### config.mk
export PLATFORM = asap7
export DESIGN_NAME = mem_ctrl
export DESIGN_NICKNAME = d
export VERILOG_FILES = /design/src/rtl/mem_ctrl_pkg.sv /design/src/rtl/mem_ctrl_arb.sv /design/src/rtl/mem_ctrl.sv
export SDC_FILE = /design/constraint.sdc
export NUM_CORES = 1
export LEC_CHECK = 0
export BUFFER_PORTS_ARGS = -buffer_cell BUFx4_ASAP7_75t_R
export CAP_MARGIN = 15
export CORE_MARGIN = 1.5
export CORE_UTILIZATION = 57
export CORNER = TC
export DETAILED_ROUTE_END_ITERATION = 16
export PLACE_DENSITY = 0.9
export SYNTH_ARGS = -nofsm -noshare
export SYNTH_HDL_FRONTEND = slang
export SYNTH_HIERARCHICAL = 1
export SYNTH_MINIMUM_KEEP_SIZE = 0
export SYNTH_SLANG_ARGS = --single-unit
### constraint.sdc
# times in ps, capacitances in fF
create_clock -name clk -period 1060 [get_ports clk]
set_clock_uncertainty 20 [all_clocks]
set_input_delay 212 -clock clk [delete_from_list [all_inputs] [get_ports clk]]
set_output_delay 212 -clock clk [all_outputs]
set_load 5 [all_outputs]
### src/rtl/mem_ctrl_pkg.sv
// ============================================================================
// Module   : mem_ctrl_pkg
// Brief    : Shared widths, FSM/owner encodings and size helper for mem_ctrl.
// Revision : 1.0 - initial release
// ============================================================================
`default_nettype none

package mem_ctrl_pkg;

    localparam int ADDR_LEN = 32;
    localparam int REG_LEN  = 32;

    // Address bits [17:16] of the memory-mapped I/O window at 0x30000.
    localparam logic [1:0] IO_REGION_HI = 2'b11;

    typedef enum logic [1:0] {
        IDLE = 2'd0,
        BUSY = 2'd1,
        DONE = 2'd2
    } state_t;

    typedef enum logic {
        OWN_IF  = 1'b0,
        OWN_MEM = 1'b1
    } owner_t;

    // Sizes outside 1..4 fall back to a full word.
    function automatic logic [2:0] norm_size(input logic [2:0] n);
        return ((n == 3'd0) || (n > 3'd4)) ? 3'd4 : n;
    endfunction

endpackage

`default_nettype wire

### src/rtl/mem_ctrl_arb.sv
// ============================================================================
// Module   : mem_ctrl_arb
// Brief    : Combinational IF/MEM arbiter; MEM has priority, I/O stores may
//            be held off by a full I/O buffer.
// Revision : 1.0 - initial release
// ============================================================================
`default_nettype none

module mem_ctrl_arb
    import mem_ctrl_pkg::*;
(
    input  state_t       state,
    input  logic         if_req,
    input  logic         mem_load,
    input  logic         mem_store,
    input  logic [1:0]   mem_region,
    input  logic         io_full,
    output logic         grant,
    output owner_t       owner
);

    logic w_mem_req;
    logic w_io_hold;

    assign w_mem_req = mem_load | mem_store;
    // A held-off store keeps MEM owning the port, so IF cannot slip in.
    assign w_io_hold = mem_store && io_full && (mem_region == IO_REGION_HI);

    always_comb begin
        grant = 1'b0;
        owner = OWN_IF;
        if (w_mem_req) begin
            owner = OWN_MEM;
        end
        if (state == IDLE) begin
            grant = w_mem_req ? !w_io_hold : if_req;
        end
    end

endmodule

`default_nettype wire

### src/rtl/mem_ctrl.sv
// ============================================================================
// Module   : mem_ctrl
// Brief    : Byte-serial RAM controller for IF fetches and MEM loads/stores.
// Optional : MEM_CTRL_IO_STALL_EN adds io_buffer_full and I/O store stalls.
// Revision : 1.0 - initial release
// ============================================================================
`default_nettype none

module mem_ctrl
    import mem_ctrl_pkg::*;
(
    input  logic                clk,
    input  logic                rst,
    input  logic                rdy,
    input  logic                if_req,
    input  logic [ADDR_LEN-1:0] if_addr,
    output logic [REG_LEN-1:0]  if_data,
    output logic                if_done,
    input  logic                mem_load,
    input  logic                mem_store,
    input  logic [ADDR_LEN-1:0] mem_addr,
    input  logic [2:0]          mem_nbytes,
    input  logic [REG_LEN-1:0]  mem_wdata,
    output logic [REG_LEN-1:0]  mem_rdata,
    output logic                mem_done,
    input  logic [7:0]          ram_din,
    output logic [7:0]          ram_dout,
    output logic [ADDR_LEN-1:0] ram_a,
    output logic                ram_wr
`ifdef MEM_CTRL_IO_STALL_EN
    ,
    input  logic                io_buffer_full
`endif
);

    state_t                r_state;
    state_t                w_state_nxt;
    owner_t                r_owner;
    owner_t                w_owner;
    logic                  w_grant;
    logic                  r_store;
    logic [2:0]            r_size;
    logic [2:0]            r_cnt;
    logic [2:0]            w_cnt_nxt;
    logic [1:0]            w_cap_idx;
    logic [ADDR_LEN-1:0]   r_base;
    logic [ADDR_LEN-1:0]   w_addr;
    logic [REG_LEN-1:0]    r_wdata;
    logic [REG_LEN-1:0]    r_data;
    logic                  w_io_full;
    logic                  w_io_block;

`ifdef MEM_CTRL_IO_STALL_EN
    assign w_io_full = io_buffer_full;
`else
    assign w_io_full = 1'b0;
`endif

    mem_ctrl_arb u_arb (
        .state      (r_state),
        .if_req     (if_req),
        .mem_load   (mem_load),
        .mem_store  (mem_store),
        .mem_region (mem_addr[17:16]),
        .io_full    (w_io_full),
        .grant      (w_grant),
        .owner      (w_owner)
    );

    assign w_addr     = r_base + {29'd0, r_cnt};
    assign w_io_block = w_io_full && (w_addr[17:16] == IO_REGION_HI);
    // Byte returned now belongs to the address issued one step earlier.
    assign w_cap_idx  = r_cnt[1:0] - 2'd1;

    always_ff @(posedge clk or posedge rst) begin
        if (rst) begin
            r_state <= IDLE;
            r_cnt   <= 3'd0;
        end else if (rdy) begin
            r_state <= w_state_nxt;
            r_cnt   <= w_cnt_nxt;
        end
    end

    always_comb begin
        w_state_nxt = r_state;
        w_cnt_nxt   = r_cnt;
        case (r_state)
            IDLE: begin
                if (w_grant) begin
                    w_state_nxt = BUSY;
                    w_cnt_nxt   = 3'd0;
                end
            end
            BUSY: begin
                if (r_store) begin
                    if (!w_io_block) begin
                        w_cnt_nxt = r_cnt + 3'd1;
                        if (r_cnt == r_size - 3'd1) begin
                            w_state_nxt = DONE;
                        end
                    end
                end else begin
                    w_cnt_nxt = r_cnt + 3'd1;
                    if (r_cnt == r_size) begin
                        w_state_nxt = DONE;
                    end
                end
            end
            DONE:    w_state_nxt = IDLE;
            default: w_state_nxt = IDLE;
        endcase
    end

    always_ff @(posedge clk or posedge rst) begin
        if (rst) begin
            r_owner <= OWN_IF;
            r_store <= 1'b0;
            r_size  <= 3'd0;
            r_base  <= '0;
            r_wdata <= '0;
            r_data  <= '0;
        end else if (rdy) begin
            if ((r_state == IDLE) && w_grant) begin
                r_owner <= w_owner;
                r_store <= (w_owner == OWN_MEM) && mem_store;
                r_size  <= (w_owner == OWN_MEM) ? norm_size(mem_nbytes) : 3'd4;
                r_base  <= (w_owner == OWN_MEM) ? mem_addr : if_addr;
                r_wdata <= mem_wdata;
                r_data  <= '0;
            end else if ((r_state == BUSY) && !r_store && (r_cnt != 3'd0)) begin
                r_data[{w_cap_idx, 3'b000} +: 8] <= ram_din;
            end
        end
    end

    always_comb begin
        ram_a    = '0;
        ram_dout = 8'd0;
        ram_wr   = 1'b0;
        if (r_state == BUSY) begin
            ram_a = w_addr;
            if (r_store) begin
                ram_dout = r_wdata[{r_cnt[1:0], 3'b000} +: 8];
                ram_wr   = rdy && !w_io_block;
            end
        end
    end

    assign if_done   = (r_state == DONE) && (r_owner == OWN_IF);
    assign mem_done  = (r_state == DONE) && (r_owner == OWN_MEM);
    assign if_data   = if_done  ? r_data : '0;
    assign mem_rdata = mem_done ? r_data : '0;

endmodule

`default_nettype wire

==> flow_metrics.env, run 1 <==
export IMPL_cts_setup_buffers=0
export IMPL_min_to="r_size[2]$_DFFE_PP0P_"
export IMPL_max_cap_viol_count=0
export IMPL_cp_arrival_ps=487
export IMPL_ys_top_cells_by_count="106 x DFFASRHQNx1, 96 x INVx1, 85 x NAND2x1"
export IMPL_wl_m4_um=301
export IMPL_m3_wirelength_mm=1.10
export IMPL_drc=0
export IMPL_gp_congestion=0.559
export IMPL_avgSynthCellArea_um2=0.129
export IMPL_hold_buffers=0
export IMPL_path_clk_slew_ps=31
export IMPL_async_flop_share=1.00
export IMPL_critPathBufInv=3
export IMPL_yosysMostFrequentCell="DFFASRHQNx1"
export IMPL_worst_slew_pin_slew_ps=244
export IMPL_period_minus_slack_ps=719
export IMPL_area_growth_pct=28.0
export IMPL_fmax_ghz=1.39
export IMPL_hp_start="r_size[2]$_DFFE_PP0P_"
export IMPL_synth_flop_cell="DFFASRHQNx1"
export IMPL_worstPathRequired_ps=828
export IMPL_clk_latency_ps=68
export IMPL_numCtsBuffers=9
export IMPL_die_w_um=16.2
export IMPL_drtIter0Drc=169
export IMPL_row_count=48
export IMPL_critPathLaunch="r_cnt[1]$_DFFE_PP0P_"
export IMPL_grt_pass1_wl_mm=3.57
export IMPL_grt_overflow=0
export IMPL_portBuffers=219
export IMPL_ys_seq_area_frac=0.404
export IMPL_synth_area_leaders="DFFASRHQNx1 40%, NAND2x1 7.5%, NOR2x1 6.4%"
export IMPL_drtPass1Iterations=4
export IMPL_htreeDepth=3
export IMPL_vias_per_cell=6.76
export IMPL_fin_cells=1158
export IMPL_grt_max_degree=94
export IMPL_final_antenna_net_count=0
export IMPL_total_power_mw=0.763
export IMPL_reg2reg_slack_ps=571
export IMPL_pre_cts_slack_ps=418
export IMPL_start_util=0.583
export IMPL_layout_nets=1171
export IMPL_fin_ws_ps=341
export IMPL_finalHoldViolCount=0
export IMPL_setup_tns_ps=0
export IMPL_dp_cells=1142
export IMPL_cp_end_kind="output pin"
export IMPL_yosys_area_top_type="DFFASRHQNx1"
export IMPL_yosys_warnings=33
export IMPL_finalMaxSlewViolations=0
export IMPL_wire_per_inst_um=1.99
export IMPL_clockBufferDepth=2
export IMPL_cts_resized=0
export IMPL_cts_sinks=106
export IMPL_synthCells=770
export IMPL_slew_headroom=0.239
export IMPL_fin_crit_sh=0.678
export IMPL_io_pins=220
export IMPL_regArea_um2=40.2
export IMPL_fin_hold_ws_ps=38.5
export IMPL_layout_drive_gt1_share=0.380
export IMPL_hp_class="reg2reg"
export IMPL_core_um2=171
export IMPL_synth_area_um2=99.5
export IMPL_power_density_mw_per_mm2=5990
export IMPL_synth_top_area_frac=0.404
export IMPL_status="finished, final reports clean"
export IMPL_crit_type="reg2out"
export IMPL_setup_viol=0
export IMPL_die_area_um2=263
export IMPL_grt_pass1_vias=7030
export IMPL_die_y_um=16.2
export IMPL_cp_max_fo=39
export IMPL_slowest_stage="DFFASRHQNx1"
export IMPL_cts_tree="done"
export IMPL_n_fill_cell=892
export IMPL_p_leak_nw=103
export IMPL_timing_rr_start="r_state[0]$_DFFE_PP0P_"
export IMPL_path_depth=9
export IMPL_ys_types=34
export IMPL_ys_ff_latch=106
export IMPL_path_cells="BUFx3 > INVx1 > FAx1 > MAJx3 > OR2x2 > OR5x1 > XOR2x2 > AND2x2 > BUFx4"
export IMPL_antenna_cells=0
export IMPL_crit_path_max_incr_delay_ps=69
export IMPL_cp_start_kind="flop"
export IMPL_totalWireLength_mm=2.31
export IMPL_multi_input_area_um2=50.7
export IMPL_dp_hpwl_mm=1.80
export IMPL_holdPathStages=1
export IMPL_rsz0062_at_grt="no"
export IMPL_reg2reg_to="r_base[2]$_DFFE_PP0P_"
export IMPL_vias=7832
export IMPL_drt_m2_wl_um=758
export IMPL_grtUsageTotal=0.105
export IMPL_clk_root_buffer_cell="BUFx4"
export IMPL_worst_r2r_path_depth=7
export IMPL_ir_drop_mv=1.72
export IMPL_cp_top_family="buffers and inverters"
==> how the worst max path moves through the flow <==
stage,end,slack (ps)
after floorplan,ram_a[30],480
after global placement,ram_a[30],424
after detailed placement,ram_a[30],418
after CTS,ram_a[30],338
after global routing,ram_a[30],322
final,ram_a[30],341
==> where the power goes <==
| part | switching (mW) | total [mW] | internal [mW] |
|---|---|---|---|
| logic | 0.225 | 0.438 | 0.213 |
| clock network | 0.0416 | 0.0637 | 0.0220 |
| registers | 0.0678 | 0.261 | 0.193 |
==> registers in the layout (all words and copies together), names as in the netlist <==
name	count
r_wdata	32
r_size	3
r_cnt	3
r_store	1
r_state	2
r_data	32
r_owner	1
r_base	32
==> cells in the final DEF (no fill, tap or decap), types with 3 or more instances in the layout <==
cell	synthesis	routed
BUFx4	0	228
DFFASRHQNx1	106	106
TIEHIx1	1	106
INVx1	96	95
NAND2x1	85	85
NOR2x1	73	73
AND3x1	54	54
OA211x2	54	54
OA21x2	47	47
AOI21x1	36	36
AO21x1	36	36
OR2x2	28	28
OR3x1	27	27
OAI21x1	17	17
AND2x2	11	11
XOR2x2	10	10
OR4x1	8	8
OR4x2	6	6
OR5x1	5	5
BUFx3	3	4
AND4x1	3	3
==> area by class of cell <==
| cell class | count | area share |
|---|---|---|
| clock buffers | 10 | 0.00859 |
| tie cells | 107 | 0.0367 |
| flip-flops and latches | 106 | 0.315 |
| repair buffers | 224 | 0.179 |
| multi-input cells | 513 | 0.398 |
| inverters | 96 | 0.0332 |
| well taps | 96 | 0.0220 |
| clock inverters | 6 | 0.00630 |
==> metal layers <==
layer	GRT usage	share of wire	up-vias
M6	0	0	0
M2	0.225	0.33	4121
M4	0.0375	0.13	132
M5	0.0453	0.066	0
M3	0.206	0.47	561
M1	-	-	3018
M7	0	0	-
==> kinds of logic after synthesis <==
| kind of cell | Yosys count | synth area share |
|---|---|---|
| AO/OA/AOI/OAI | 195 | 0.213 |
| XOR/XNOR | 12 | 0.0193 |
| adder cells (fa/ha/maj) | 2 | 0.00352 |
| buffers and inverters | 149 | 0.0856 |
| flip-flops | 106 | 0.404 |
| other | 2 | 0.000879 |
| AND/OR/NAND/NOR | 304 | 0.274 |
==> worst register-to-register path, delay by kind of cell (launching register included) <==
family                 cells  stage delay [ps]
AO/OA/AOI/OAI              3              175
flip-flops                 1               87
buffers and inverters      1               49
AND/OR/NAND/NOR            3              137
==> through the flow <==
stage	cell area [µm²]	utilization
2_1_floorplan	104	-
3_3_place_gp	125	0.735
5_1_grt	127	0.746
3_5_place_dp	125	0.735
6_report	127	0.746
4_1_cts	127	0.746
Note: power is estimated with default switching activity, not from simulation.
==> inputs of run 2 (changes only) <==
Settings changed: ABC_AREA set to 1, CORE_UTILIZATION 57 to 55, PLACE_DENSITY 0.9 to 0.87.
Clock period 1060 ps to 740 ps, I/O delays scaled along.
==> run 2 against run 1 <==
Compared with the run above: die area increased by 9.6%; first-iteration DRC count rose by 21%; final area grew 6.7%; power increased by 26%; flip-flop and latch count did not move; synthesized area rose by 7.9%; final cell count grew 8.5%; worst hold slack worse by 3.8 ps; sequential power grew 35%; register-to-register slack worse by 330 ps; global-route usage shrank 0.11 points; critical endpoint is now ram_a[14].
==> flow_metrics.env, run 2 <==
export IMPL_layout_nets=1263
export IMPL_p_leak_nw=112
export IMPL_row_count=51
export IMPL_clockBufferDepth=2
export IMPL_die_y_um=17.0
export IMPL_fmax_ghz=1.64
export IMPL_final_antenna_net_count=0
export IMPL_slew_headroom=0.246
export IMPL_dp_hpwl_mm=1.99
export IMPL_status="finished, final reports clean"
export IMPL_worst_slew_pin_slew_ps=241
export IMPL_avgSynthCellArea_um2=0.125
export IMPL_async_flop_share=1.00
export IMPL_n_fill_cell=1087
export IMPL_reg_top3="r_base x32, r_data x32, r_wdata x32"
export IMPL_io_pins=220
export IMPL_synth_area_leaders="DFFASRHQNx1 37%, NOR2x1 9.6%, AND2x2 8.9%"
export IMPL_area_growth_pct=26.6
export IMPL_portBuffers=219
export IMPL_crit_type="reg2out"
export IMPL_min_to="r_data[18]$_DFFE_PP0P_"
export IMPL_ys_ff_latch=106
export IMPL_max_cap_viol_count=0
export IMPL_cts_resized=0
export IMPL_ys_types=34
export IMPL_finalMaxSlewViolations=0
export IMPL_fin_hold_ws_ps=34.8
export IMPL_final_common_cell="BUFx4"
export IMPL_drc=0
export IMPL_period_minus_slack_ps=611
export IMPL_cts_tree="done"
export IMPL_synth_flop_cell="DFFASRHQNx1"
export IMPL_cp_end_kind="output pin"
export IMPL_grt_overflow=0
export IMPL_antenna_cells=0
export IMPL_ys_seq_area_frac=0.374
export IMPL_cp_arrival_ps=443
export IMPL_grt_max_degree=105
export IMPL_path_clk_slew_ps=32
export IMPL_pre_cts_slack_ps=152
export IMPL_fin_crit_sh=0.826
export IMPL_vias=8254
export IMPL_hold_buffers=0
export IMPL_drtPass1Iterations=4
export IMPL_die_area_um2=288
export IMPL_synth_area_um2=107
export IMPL_clk_latency_ps=68
export IMPL_die_w_um=17.0
export IMPL_grt_pass1_wl_mm=3.84
export IMPL_start_util=0.560
export IMPL_vias_per_cell=6.57
export IMPL_setup_tns_ps=0
export IMPL_htreeDepth=3
export IMPL_gp_congestion=0.567
export IMPL_totalWireLength_mm=2.46
export IMPL_reg2reg_slack_ps=240
export IMPL_cp_max_fo=11
export IMPL_grtUsageTotal=0.104
export IMPL_numCtsBuffers=9
export IMPL_synthCells=857
export IMPL_synth_top_area_frac=0.374
export IMPL_finalHoldViolCount=0
export IMPL_hp_class="reg2reg"
export IMPL_yosysMostFrequentCell="NOR2x1"
export IMPL_reg2reg_to="r_data[17]$_DFFE_PP0P_"
export IMPL_ys_top_cells_by_count="118 x NOR2x1, 109 x AND2x2, 107 x AO21x1"
export IMPL_setup_viol=0
export IMPL_rsz0062_at_grt="no"
export IMPL_yosys_warnings=33
export IMPL_core_um2=192
export IMPL_clk_root_buffer_cell="BUFx4"
export IMPL_mostFrequentLayoutCells="228 x BUFx4, 118 x NOR2x1, 109 x AND2x2"
export IMPL_cts_setup_buffers=0
export IMPL_holdPathStages=1
export IMPL_power_density_mw_per_mm2=7070
export IMPL_cp_start_kind="flop"
export IMPL_grt_pass1_vias=7592
export IMPL_timing_rr_start="r_state[0]$_DFFE_PP0P_"
export IMPL_layout_drive_gt1_share=0.342
export IMPL_wire_per_inst_um=1.96
export IMPL_cts_sinks=106
export IMPL_critPathLaunch="r_cnt[0]$_DFFE_PP0P_"
export IMPL_fin_ws_ps=129
export IMPL_worst_r2r_path_depth=10
export IMPL_yosys_area_top_type="DFFASRHQNx1"
export IMPL_total_power_mw=0.961
export IMPL_worstPathRequired_ps=572
export IMPL_drtIter0Drc=205
export IMPL_ir_drop_mv=2.68
export IMPL_hp_start="r_data[18]$_DFFE_PP0P_"
-- run 2: changes by cell type after synthesis, moves of 10 or more --
cell     before  now
INVx1        96   84
BUFx2        44   33
OAI22x1       2   17
AO21x1       36  107
OR2x2        28    0
OR3x1        27    4
OAI21x1      17   52
AND2x2       11  109
AOI21x1      36   17
OA211x2      54    1
NOR2x2        0   10
NOR2x1       73  118
OA21x2       47   16
-- run 2: layer usage --
layer | vias to the layer above | GRT usage | wire, µm
M1 | 3225 | - | -
M2 | 4344 | 0.239 | 852
M3 | 569 | 0.193 | 1130
M4 | 114 | 0.0462 | 367
M5 | 2 | 0.0331 | 112
M6 | 0 | 0 | 0
M7 | - | 0 | 0
-- run 2: logic make-up (layout without fill, tap and decap cells) --
family                     count (synthesis)  in the layout  synth area share
and+or+nand+nor                          390            390             0.332
AOI/OAI and AO/OA                        214            214             0.207
buffers and inverters                    137            329            0.0732
DFF                                      106            106             0.374
xor gates and xnor gates                   7              7            0.0105
other                                      2            107          0.000815
adders and majority gates                  1              1           0.00190
-- run 2: layout make-up --
cell class	count	area [µm²]	area share
Timing Repair Buffer	223	22.8	0.168
Multi-Input combinational cell	612	59.2	0.436
Clock buffer	11	1.17	0.00859
Sequential cell	106	40.2	0.296
Inverter	90	4.08	0.0300
Clock inverter	5	0.787	0.00580
Tap cell	102	2.97	0.0219
Tie cell	107	4.68	0.0344
-- run 2: report_power, final --
group	total [mW]	switching, mW	internal, mW
sequential	0.352	0.0945	0.257
clock	0.0943	0.0614	0.0329
combinational	0.515	0.291	0.224
total	0.961	0.447	0.514
-- run 2: how the worst max path moves through the flow --
| stage | slack (ps) | depth (start not counted) | end |
|---|---|---|---|
| after global placement | 165 | 11 | r_data[30]$_DFFE_PP0P_ |
| after global routing | 109 | 9 | ram_a[14] |
| after floorplan | 280 | 11 | ram_a[30] |
| after CTS | 130 | 9 | ram_a[14] |
| final | 129 | 9 | ram_a[14] |
| after detailed placement | 152 | 11 | r_data[17]$_DFFE_PP0P_ |
-- run 2: per-stage QoR --
stage / utilization / instance area, µm² / std cells
global route: 0.708 / 136 / 1256
CTS: 0.708 / 136 / 1256
finish: 0.708 / 136 / 1256
floorplan: - / 112 / 962
global placement: 0.698 / 134 / 1240
detailed placement: 0.698 / 134 / 1240
-- run 2: worst max-delay path, stage by stage (launching register included) --
cell and delay [ps]:
DFFASRHQNx1 108, NOR2x1 38, FAx1 46, INVx1 15
AO21x1 25, NAND2x1 24, NOR2x1 29, XOR2x2 39
NOR2x1 9, BUFx4 37
